==> src/rtl/mem_router.sv <==
// mem_router: single-master, N-slave memory-mapped router with one outstanding
// transaction, address-region decode, wait states, bus errors and slave timeout.
module mem_router #(
    parameter int unsigned              N_SLAVES = 2,
    parameter logic [32*N_SLAVES-1:0]   BASES    = {32'h0000_1000, 32'h0000_0000},
    parameter logic [32*N_SLAVES-1:0]   MASKS    = {32'hFFFF_F000, 32'hFFFF_F000},
    parameter int unsigned              TIMEOUT  = 255
) (
    input  logic                     clk,
    input  logic                     rst_n,
    input  logic                     m_valid,
    output logic                     m_ready,
    input  logic                     m_we,
    input  logic [31:0]              m_addr,
    input  logic [31:0]              m_wdata,
    input  logic [3:0]               m_wstrb,
    output logic                     m_rvalid,
    output logic [31:0]              m_rdata,
    output logic                     m_err,
    output logic [7:0]               err_cnt,
    output logic [N_SLAVES-1:0]      s_sel,
    output logic                     s_we,
    output logic [31:0]              s_addr,
    output logic [31:0]              s_wdata,
    output logic [3:0]               s_wstrb,
    input  logic [32*N_SLAVES-1:0]   s_rdata,
    input  logic [N_SLAVES-1:0]      s_ready
);

    // Counter only has to reach TIMEOUT-1
    localparam int unsigned CW = (TIMEOUT < 2) ? 1 : $clog2(TIMEOUT);

    typedef enum logic [1:0] {IDLE, BUSY, RESP} state_t;

    state_t                state_q, state_d;
    logic [N_SLAVES-1:0]   sel_q, sel_d;
    logic                  we_q, we_d;
    logic [31:0]           addr_q, addr_d;
    logic [31:0]           wdata_q, wdata_d;
    logic [3:0]            wstrb_q, wstrb_d;
    logic                  rvalid_q, rvalid_d;
    logic [31:0]           rdata_q, rdata_d;
    logic                  err_q, err_d;
    logic [7:0]            err_cnt_q, err_cnt_d;
    logic [CW-1:0]         cnt_q, cnt_d;

    logic                  hit;
    logic [N_SLAVES-1:0]   hit_sel;
    logic                  sel_ready;
    logic [31:0]           sel_rdata;

    // Region decode of the incoming address; lowest matching index wins
    always_comb begin
        hit     = 1'b0;
        hit_sel = '0;
        for (int unsigned i = 0; i < N_SLAVES; i++) begin
            if (!hit && ((m_addr & MASKS[32*i +: 32]) == BASES[32*i +: 32])) begin
                hit        = 1'b1;
                hit_sel[i] = 1'b1;
            end
        end
    end

    // Ready and read data of the currently selected slave only
    always_comb begin
        sel_ready = |(s_ready & sel_q);
        sel_rdata = '0;
        for (int unsigned i = 0; i < N_SLAVES; i++) begin
            if (sel_q[i]) begin
                sel_rdata = sel_rdata | s_rdata[32*i +: 32];
            end
        end
    end

    // Next-state and registered-output computation for the transaction FSM
    always_comb begin
        state_d   = state_q;
        sel_d     = sel_q;
        we_d      = we_q;
        addr_d    = addr_q;
        wdata_d   = wdata_q;
        wstrb_d   = wstrb_q;
        rvalid_d  = 1'b0;
        rdata_d   = rdata_q;
        err_d     = err_q;
        err_cnt_d = err_cnt_q;
        cnt_d     = cnt_q;
        case (state_q)
            IDLE: begin
                if (m_valid) begin
                    we_d    = m_we;
                    addr_d  = m_addr;
                    wdata_d = m_wdata;
                    wstrb_d = m_wstrb;
                    cnt_d   = '0;
                    if (hit) begin
                        state_d = BUSY;
                        sel_d   = hit_sel;
                    end else begin
                        state_d  = RESP;
                        rvalid_d = 1'b1;
                        rdata_d  = '0;
                        err_d    = 1'b1;
                        if (err_cnt_q != 8'hFF) err_cnt_d = err_cnt_q + 8'd1;
                    end
                end
            end
            BUSY: begin
                // A ready on the final timeout cycle still completes normally
                if (sel_ready) begin
                    state_d  = RESP;
                    sel_d    = '0;
                    rvalid_d = 1'b1;
                    rdata_d  = we_q ? 32'h0 : sel_rdata;
                    err_d    = 1'b0;
                end else if (cnt_q == CW'(TIMEOUT - 1)) begin
                    state_d  = RESP;
                    sel_d    = '0;
                    rvalid_d = 1'b1;
                    rdata_d  = '0;
                    err_d    = 1'b1;
                    if (err_cnt_q != 8'hFF) err_cnt_d = err_cnt_q + 8'd1;
                end else begin
                    cnt_d = cnt_q + CW'(1);
                end
            end
            RESP: begin
                state_d = IDLE;
            end
            default: begin
                state_d = IDLE;
                sel_d   = '0;
            end
        endcase
    end

    // State and output registers with synchronous active-low reset
    always_ff @(posedge clk) begin
        if (!rst_n) begin
            state_q   <= IDLE;
            sel_q     <= '0;
            we_q      <= 1'b0;
            addr_q    <= '0;
            wdata_q   <= '0;
            wstrb_q   <= '0;
            rvalid_q  <= 1'b0;
            rdata_q   <= '0;
            err_q     <= 1'b0;
            err_cnt_q <= '0;
            cnt_q     <= '0;
        end else begin
            state_q   <= state_d;
            sel_q     <= sel_d;
            we_q      <= we_d;
            addr_q    <= addr_d;
            wdata_q   <= wdata_d;
            wstrb_q   <= wstrb_d;
            rvalid_q  <= rvalid_d;
            rdata_q   <= rdata_d;
            err_q     <= err_d;
            err_cnt_q <= err_cnt_d;
            cnt_q     <= cnt_d;
        end
    end

    assign m_ready  = rst_n && (state_q == IDLE);
    assign m_rvalid = rvalid_q;
    assign m_rdata  = rdata_q;
    assign m_err    = err_q;
    assign err_cnt  = err_cnt_q;
    assign s_sel    = sel_q;
    assign s_we     = we_q;
    assign s_addr   = addr_q;
    assign s_wdata  = wdata_q;
    assign s_wstrb  = wstrb_q;

endmodule

==> config.mk <==
export PLATFORM = asap7
export DESIGN_NAME = mem_router
export DESIGN_NICKNAME = d
export VERILOG_FILES = /design/src/rtl/mem_router.sv
export SDC_FILE = /design/constraint.sdc
export NUM_CORES = 1
export LEC_CHECK = 0
export BUFFER_PORTS_ARGS = -buffer_cell BUFx2_ASAP7_75t_R
export CAP_MARGIN = 10
export CORE_ASPECT_RATIO = 2
export CORE_MARGIN = 1
export CORE_UTILIZATION = 51
export CORNER = TC
export CTS_BUF_LIST = BUFx4_ASAP7_75t_R BUFx8_ASAP7_75t_R
export DETAILED_ROUTE_END_ITERATION = 8
export PLACE_DENSITY = 0.88
export SLEW_MARGIN = 20
export SYNTH_ARGS = -nofsm -noshare
export SYNTH_HDL_FRONTEND = slang
export SYNTH_SLANG_ARGS = --single-unit
==> constraint.sdc <==
# times in ps, capacitances in fF
create_clock -name clk -period 411 [get_ports clk]
set_clock_uncertainty 10 [all_clocks]
set_input_delay 82.2 -clock clk [delete_from_list [all_inputs] [get_ports clk]]
set_output_delay 82.2 -clock clk [all_outputs]
set_load 1 [all_outputs]
Yosys cells after proc, flatten, opt, wreduce, memory -nomap -nowiden
Index checks and enable logic that the tools add are counted.
{"block": "totals", "regBits": 123, "in_bits": 138, "out_inout_bits": 114, "wordCells": 82}
{"block": "op_classes", "add_sub_neg": 2, "n_eq_ne": 12, "n_mux": 41, "n_bitwise": 3, "n_reduce_logical": 13}
{"op": "$mux 32", "n": 7}
{"op": "$mux 8", "n": 8}
{"op": "$pmux 32 s2", "n": 1}
{"op": "$logic_not 32->1", "n": 1}
{"op": "$or 32x32->32", "n": 1}
{"op": "$pmux 8 s2", "n": 2}
{"op": "$eq 20x1->1 const B", "n": 1}
{"op": "$add 8x1->8 const B", "n": 2}
{"op": "$mux 2", "n": 8}
{"op": "$ne 2x2->1 const B", "n": 6}
{"op": "$reduce_and 4->1", "n": 3}
{"op": "$mux 1", "n": 11}
{"op": "$eq 8x8->1 const B", "n": 1}
{"op": "$ne 8x8->1 const B", "n": 1}
{"op": "$pmux 2 s3", "n": 1}
{"op": "$reduce_and 5->1", "n": 1}
{"op": "$pmux 1 s2", "n": 2}
{"op": "$pmux 2 s2", "n": 1}
{"op": "$reduce_and 2->1", "n": 2}
{"op": "$ne 3x3->1 const B", "n": 1}
{"op": "$and 2x2->2", "n": 1}
{"op": "$eq 2x1->1 const B", "n": 1}
{"op": "$eq 2x2->1 const B", "n": 1}
{"op": "$logic_and 1x1->1", "n": 2}
{"op": "5 further kinds", "n": 5}

Longest topological paths before layout
Gate-level depths: netlist of the first run.
{"block": "depth", "depth_word": 8, "mapped_depth": 8, "mapped_depth_nobuf": 6}

Least setup slack after synthesis of the first run
No wires, ideal clock.
{"block": "synth_path", "kind": "input port to flip-flop", "startpoint": "in m_addr[26]", "endpoint": "reg err_cnt_q[6], in the netlist err_cnt[6]", "setup_ps": 20.3, "t_arrival_ps": 307.2, "required_time_ps": 380.7, "slack_ps": 73.5, "path_stages": 7, "n_path_buf": 1, "cell_sequence": "OR4x1 > OR5x1 > NOR3x1 > NOR3x1 > BUFx4f > NAND3x1 > AND3x1"}
{"block": "synth_between", "elab_chain_len": 7, "word_cells_on_any_way": 8, "classes_between": "2 x eq/ne; 2 x mux; 4 x reduce/logical"}
{"element": "start: declaration", "line": "14", "rtl": "input logic [31:0] m_addr,"}
{"element": "$logic_not 32->1", "line": "57", "rtl": "if (!hit && ((m_addr & MASKS[32*i +: 32]) == BASES[32*i +: 32])) begin"}
{"element": "$mux 1", "line": "57"}
{"element": "$logic_not 1->1", "line": "57"}
{"element": "$logic_and 1x1->1", "line": "57"}
{"element": "$mux 1 *", "line": "57"}
{"element": "$ne 2x2->1 (no source line) *"}
{"element": "$reduce_and 5->1 (no source line) *"}
{"element": "end signal: assignment", "line": "161", "rtl": "err_cnt_q <= err_cnt_d;"}
{"element": "end: declaration", "line": "44", "rtl": "logic [7:0] err_cnt_q, err_cnt_d;"}
Every way passes the cells marked *; elsewhere a longest branch is shown, timed or not.
A chain may end at the register's enable or synchronous reset.

Worst setup path in the final report of the first run
{"block": "layout_path", "startpoint": "reg cnt_q[1]", "endpoint": "reg rdata_q[27], in the netlist m_rdata[27]"}
{"block": "layout_between", "elab_chain_len": 3}
{"element": "start: declaration", "line": "45", "rtl": "logic [CW-1:0] cnt_q, cnt_d;"}
{"element": "start signal: assignment", "line": "162", "rtl": "cnt_q <= cnt_d;"}
{"element": "$eq 8x8->1", "line": "116", "rtl": "end else if (cnt_q == CW'(TIMEOUT - 1)) begin"}
{"element": "$ne 3x3->1 (no source line)"}
{"element": "$reduce_and 4->1 (no source line)"}
{"element": "end signal: assignment", "line": "159", "rtl": "rdata_q <= rdata_d;"}
{"element": "end: declaration", "line": "42", "rtl": "logic [31:0] rdata_q, rdata_d;"}
Every way passes these cells.

==> results of run 1 <==
[worst reg2reg max path, delay by kind of cell, from the launching register on]
kind,cells,stage delay (ps)
simple gates,4,214
flops,1,66
compound gates,1,57
[cell type report]
| type | instances | share of cell area |
|---|---|---|
| clock inverters | 14 | 0.0119 |
| inverters | 120 | 0.0530 |
| well taps | 126 | 0.0371 |
| clock buffers | 18 | 0.0311 |
| multi-input cells | 289 | 0.313 |
| flip-flops and latches | 123 | 0.362 |
| repair buffers | 258 | 0.192 |
[worst paths after layout]
check / cells past startpoint / start / end / slack, ps
worst max-delay path: 5 / cnt_q[1]$_SDFFE_PN0P_ / m_rdata[27]$_SDFFE_PN0P_ / 58
worst min-delay path: 2 / m_wdata[4] / s_wdata[4]$_SDFFE_PN0P_ / 26
worst max register to register: 5 / cnt_q[1]$_SDFFE_PN0P_ / m_rdata[27]$_SDFFE_PN0P_ / 58
worst min register to register: 1 / m_err$_SDFFE_PN0P_ / m_err$_SDFFE_PN0P_ / 49
[flip-flops by register name, summed over array words and instances, names as in the netlist]
register / cells
cnt_q: 8
err_cnt: 8
m_err: 1
m_rdata: 32
m_rvalid: 1
s_addr: 32
s_sel: 2
s_wdata: 32
s_we: 1
s_wstrb: 4
state_q: 2
[power groups by stage]
stage                logic, W  registers [W]  clock network [W]
floorplan           0.0000722       0.000390                  0
global placement     0.000114       0.000390                  0
detailed placement   0.000116       0.000391                  0
CTS                  0.000117       0.000379           0.000312
global route         0.000122       0.000379           0.000325
finish               0.000116       0.000379           0.000310
[layout by cell type (no fill, tap or decap), drive strengths merged, types with 4 or more instances in the layout]
cell type and n:
OR4 6, NAND2 9, AND3 19, OA211 70
NOR2 4, BUF 276, AO32 32, OR2 72
AND4 5, INV 134, DFFHQN 123, AO22 32
AO21 12
[per-stage QoR]
step	worst slack, ps	cells	hold slack (ps)
4_1_cts	63.3	948	23.2
6_report	57.9	948	26.1
2_1_floorplan	73.5	575	46.0
3_5_place_dp	43.7	916	48.5
3_3_place_gp	47.1	916	48.4
5_1_grt	50.3	948	19.9
[logic make-up (layout without fill, tap and decap cells)]
family / after synthesis / after routing / synth area share
flops: 123 / 123 / 0.475
compound gates: 157 / 157 / 0.247
buf+inv: 163 / 410 / 0.115
xor+xnor: 3 / 3 / 0.00637
simple gates: 129 / 129 / 0.157
[synth_stat cells (2+ instances only)]
cell type / n
AO32x1: 32
OA211x2: 70
DFFHQNx1: 123
OAI21x1: 2
OR5x1: 3
AND2x2: 3
NAND2x1: 9
XOR2x2: 3
AND4x1: 5
OR3x1: 2
NOR3x1: 3
AO21x1: 12
INVx1: 120
AOI21x1: 3
OR2x2: 72
BUFx2: 39
AND3x1: 18
OR4x1: 6
BUFx6f: 3
NOR2x1: 4
AO22x1: 32
AOI22x1: 2
[per-layer routing]
layer | global-route usage | part of all wire
M2 | 0.194 | 0.30
M3 | 0.234 | 0.50
M4 | 0.0674 | 0.13
M5 | 0.0487 | 0.063
M6 | 0 | 0
M7 | 0 | 0
==> results.md, run 1 <==
* Die Y-Extent at 19.2 um
* Top_reg_cell synth: DFFHQNx1
* M2 WL at 559 um
* Crit-path leading delay family: simple AND/OR/NAND/NOR gates
* Initial DRC count at 192
* Share of post-route cells with drive strength above 1 at 0.538
* Number of diodes at 0
* Min-delay worst type: in2reg
* Internal at 0.000600 W
* Slowest CP cell: OR3x2
* Rows at 63
* Root buffer selected by CTS: BUFx4
* Setup TNS at 0 ps
* All-Layer GR Usage at 0.111
* Vias per cell at 6.42
* Final Power at between 0.0008 and 0.0009 W
* Worst slew pin tran at 198 ps
* CP Launch Type: flop
* Die ar. at 204 um2
* Sw Share at 0.255
* Synth Instances at 575
* Max Cap Viol at 0
* # setup viols final at 0
* WS Path Type: reg2reg
* WL M3 at about 940 um
* PortBufs at 251
* Max transition margin at 0.381
* Finished Cell Area at between 90 and 100 um2
* Leakage at 87.9 nW
* Post_cts resized at 0
* Final worst-path cycle share at 0.859
* Status: completed
* Post-Syn Area per Cell at 0.131 um2
* Post-Syn Area at 75.5 um2
* Final Hold Viols at 0
* Net Switching at 0.000205 W
* Fmax at 2.83 GHz
* Post-CTS Setup Inserts at 0
* Share of power burned in registers at 0.471
* Unique cell type count in the Yosys netlist at 31
* Yosys top cell area share at 0.475
* CTS tree: done
* Number of fill cells at between 700 and 800
* Post-synthesis sequential area ratio at 0.475
* Antenna Nets Post-Route at 0
* Logic pwr share at 0.145
* Critical path buffers and inverters at 0
* Clock-pin slew on the worst setup and hold paths at 16 ps
* Hold buffer count at CTS at 0
* Core Region at between 100 and 150 um2
* GP Congestion at 0.570
* Crit path cell chain: OR4x1 -> OR5x1 -> AND3x2 -> OR3x2 -> AO32x1
* Via count at 6,082
* First-pass GRT wire length at 2.88 mm
* CP peak stage delay at 76 ps
* Worst-case vdd ir drop at 0.00345 V
* CP Capture Type: flop
* Min Clock Period, post-route at 353 ps
* Num CTS Buffers at 17
* Ys Warns at 1
* Die W at 10.6 um
* HPWL Detailed at 1.46 mm
* Total grt overflow at 0
* Multi-input logic area at approximately 31 um2
* CTS max path bufs at 2
* Ys async rst share at 0
* Number of remaining DRC errors at 0
* Storage element area at 35.9 um2
* Placed inst area at 94.8 um2
* Largest net degree at the start of global routing at 102
* Crit-path max FO at 35
* Pwr per Cell Area at approximately 8100 nW/um2
* Final Slew Violations at 0
* DR WL M4 at 252 um
* Clock sink total at 123
* Vias in the first global route at 6,104
* H-tree depth at 4
* RSZ-0062 raised after global routing: false
* Drt first pass iters at 4
* Synth top area cells: DFFHQNx1, OA211x2, OR2x2
* Final Core Density at 0.683
* Yosys top cell by area: DFFHQNx1
* Starting Density at 0.520
* Worst-skew pair later-pin latency at approximately 78 ps
* Fin nets at 947
* # IOs at 252
* Crit path DAT at roughly 410 ps
* WP data required at approximately 470 ps
* Drt wl/cell at ~2 um
* Mapped Nets at 713
* Syn-to-layout area delta at 31.2%
* Clock Power Share at 0.385
* DRT Wirelength at 1.88 mm
* #FFs+latches synth at approximately 120
(Power assumes the default switching activity.)
==> inputs of run 2 (changes only) <==
--- a/config.mk
+++ b/config.mk
@@ -6,7 +6,6 @@
 export NUM_CORES = 1
 export LEC_CHECK = 0
 export BUFFER_PORTS_ARGS = -buffer_cell BUFx2_ASAP7_75t_R
-export CAP_MARGIN = 10
 export CORE_ASPECT_RATIO = 2
 export CORE_MARGIN = 1
 export CORE_UTILIZATION = 51
@@ -14,6 +13,7 @@
 export CTS_BUF_LIST = BUFx4_ASAP7_75t_R BUFx8_ASAP7_75t_R
 export DETAILED_ROUTE_END_ITERATION = 8
 export PLACE_DENSITY = 0.88
+export RECOVER_POWER = 100
 export SLEW_MARGIN = 20
 export SYNTH_ARGS = -nofsm -noshare
 export SYNTH_HDL_FRONTEND = slang
==> results.md, run 2 (synthesized netlist as in run 1, its figures left out) <==
* Crit-path max FO at 35 (unchanged)
* Max Cap Viol at 0 (unchanged)
* Drt first pass iters at 4 (unchanged)
* Total grt overflow at 0 (unchanged)
* Worst slew pin tran at 247 ps (+49.0 ps)
* Die Y-Extent at 19.2 um (unchanged)
* DRT Wirelength at 1.87 mm (about the same)
* # setup viols final at 0 (unchanged)
* Vias per cell at 6.38 (-0.62%)
* Core Region at 145 um2 (unchanged)
* Max transition margin at 0.228 (-0.153)
* Pre-CTS setup slack at 43.7 ps (unchanged)
* WP data required at 471 ps (about the same)
* Crit-path leading delay family: simple AND/OR/NAND/NOR gates
* Hold Path Cell Cnt at 2 (unchanged)
* WS Path Type: reg2reg
* Final Hold Viols at 0 (unchanged)
* Die ar. at 204 um2 (unchanged)
* Reg2reg end: m_rdata[27]$_SDFFE_PN0P_
* Post_cts resized at 0 (unchanged)
* Crit path cell chain: OR4x1 -> OR5x1 -> AND3x1 -> OR3x2 -> AO32x1
* CTS max path bufs at 2 (unchanged)
* Reg-to-reg startpoint: cnt_q[1]$_SDFFE_PN0P_
* Number of fill cells at 748 (+0.40%)
* Antenna Nets Post-Route at 0 (unchanged)
* Worst-skew pair later-pin latency at 78 ps (about the same)
* Share of post-route cells with drive strength above 1 at 0.536 (-0.00122)
* CP Capture Type: flop
* Pwr per Cell Area at 8150 nW/um2 (+0.24%)
* Clock sink total at 123 (unchanged)
* Leakage at 87.5 nW (-0.41%)
* Die W at 10.6 um (unchanged)
* WP depth at 5 (unchanged)
* Final worst-path cycle share at 0.882 (+0.0223)
* Number of diodes at 0 (unchanged)
* Reg2Reg Depth at 5 (unchanged)
* # IOs at 252 (unchanged)
* Slowest CP cell: OR3x2
* Starting Density at 0.520 (unchanged)
* Clock-pin slew on the worst setup and hold paths at 16 ps (about the same)
* Syn-to-layout area delta at 31.0%
* Final Slew Violations at 0 (unchanged)
* PortBufs at 251 (unchanged)
* Root buffer selected by CTS: BUFx4
* CP Launch Type: flop
* Worst-case vdd ir drop at 0.00345 V (about the same)
* Setup ws final at 48.7 ps (-9.18 ps)
* All-Layer GR Usage at 0.111 (unchanged)
* Hold EP: s_wdata[4]$_SDFFE_PN0P_
* Number of remaining DRC errors at 0 (unchanged)
* Hold buffer count at CTS at 0 (unchanged)
* Crit path DAT at 422 ps (+9 ps)
* CP peak stage delay at 82 ps (+5 ps)
* Min-delay worst type: in2reg
* Num CTS Buffers at 17 (unchanged)
* CTS tree: done
* Hold Path Origin: m_wdata[4]
* HPWL Detailed at 1.46 mm (unchanged)
* Drt wl/cell at 1.98 um (about the same)
* Critical path buffers and inverters at 0 (unchanged)
* Post-CTS Setup Inserts at 0 (unchanged)
* First-pass GRT wire length at 2.88 mm (unchanged)
* Storage element area at 35.9 um2 (unchanged)
* Fmax at 2.76 GHz (-2.5%)
* Fin nets at 947 (unchanged)
* GP Congestion at 0.570 (unchanged)
* Min Clock Period, post-route at 362 ps (+9.18 ps)
* H-tree depth at 4 (unchanged)
* Status: completed
* Multi-input logic area at 31.0 um2 (about the same)
* R2R setup slack at 49 ps (-9 ps)
* Most common cell after layout, fill and taps aside: BUFx2
* Commonest cells after routing, fill and taps aside: BUFx2, DFFHQNx1, INVx1, OR2x2, OA211x2
* RSZ-0062 raised after global routing: false
* Rows at 63 (unchanged)
* Setup TNS at 0 ps (unchanged)
* Vias in the first global route at 6,104 (unchanged)
* Via count at 6,044 (-0.62%)
* Initial DRC count at 196 (+2.1%)
* Final Core Density at 0.682 (-0.000904)
* Largest net degree at the start of global routing at 102 (unchanged)
-- run 2: cell count changes in the layout (fill, tap and decap cells not counted) --
cell and change:
BUFx6f -1, AND3x2 -1, BUFx2 +4, BUFx3 -3
AND3x1 +1
-- run 2: stage by stage --
step | instances | total power [W] | hold slack, ps | cell area, um2
2_1_floorplan | 575 | 0.000462 | 46.0 | 75.5
3_3_place_gp | 916 | 0.000504 | 48.4 | 94.8
3_5_place_dp | 916 | 0.000507 | 48.5 | 94.8
6_report | 948 | 0.000806 | 26.1 | 98.9
5_1_grt | 948 | 0.000827 | 19.9 | 98.9
4_1_cts | 948 | 0.000808 | 23.2 | 99.1
-- run 2: layer usage --
layer | global-route usage | up-vias | wire length (um)
M1 | - | 2431 | -
M2 | 0.194 | 3074 | 557
M5 | 0.0487 | 0 | 119
M7 | 0 | - | 0
M6 | 0 | 0 | 0
M3 | 0.234 | 419 | 941
M4 | 0.0674 | 120 | 256
-- run 2: layout make-up --
cell class | instances | share of cell area
tap | 126 | 0.0371
sequential | 123 | 0.363
timing repair buffer | 258 | 0.191
clock buffer | 18 | 0.0311
multi-input combinational | 289 | 0.313
clock inverter | 14 | 0.0119
inverter | 120 | 0.0531
-- run 2: worst max-delay path by stage --
stage                          start                  endpoint
2_1_floorplan             m_addr[26]   err_cnt[6]$_SDFFE_PN0P_
3_3_place_gp              m_addr[26]  m_rdata[27]$_SDFFE_PN0P_
3_5_place_dp              m_addr[26]  m_rdata[27]$_SDFFE_PN0P_
4_1_cts        cnt_q[1]$_SDFFE_PN0P_  m_rdata[27]$_SDFFE_PN0P_
5_1_grt        cnt_q[1]$_SDFFE_PN0P_  m_rdata[27]$_SDFFE_PN0P_
6_report       cnt_q[1]$_SDFFE_PN0P_  m_rdata[27]$_SDFFE_PN0P_
-- run 2: where the power goes --
| part | switching, W | total, W | internal (W) |
|---|---|---|---|
| clock network | 0.000151 | 0.000310 | 0.000159 |
| registers | 0.00000512 | 0.000379 | 0.000374 |
| logic | 0.0000488 | 0.000117 | 0.0000683 |
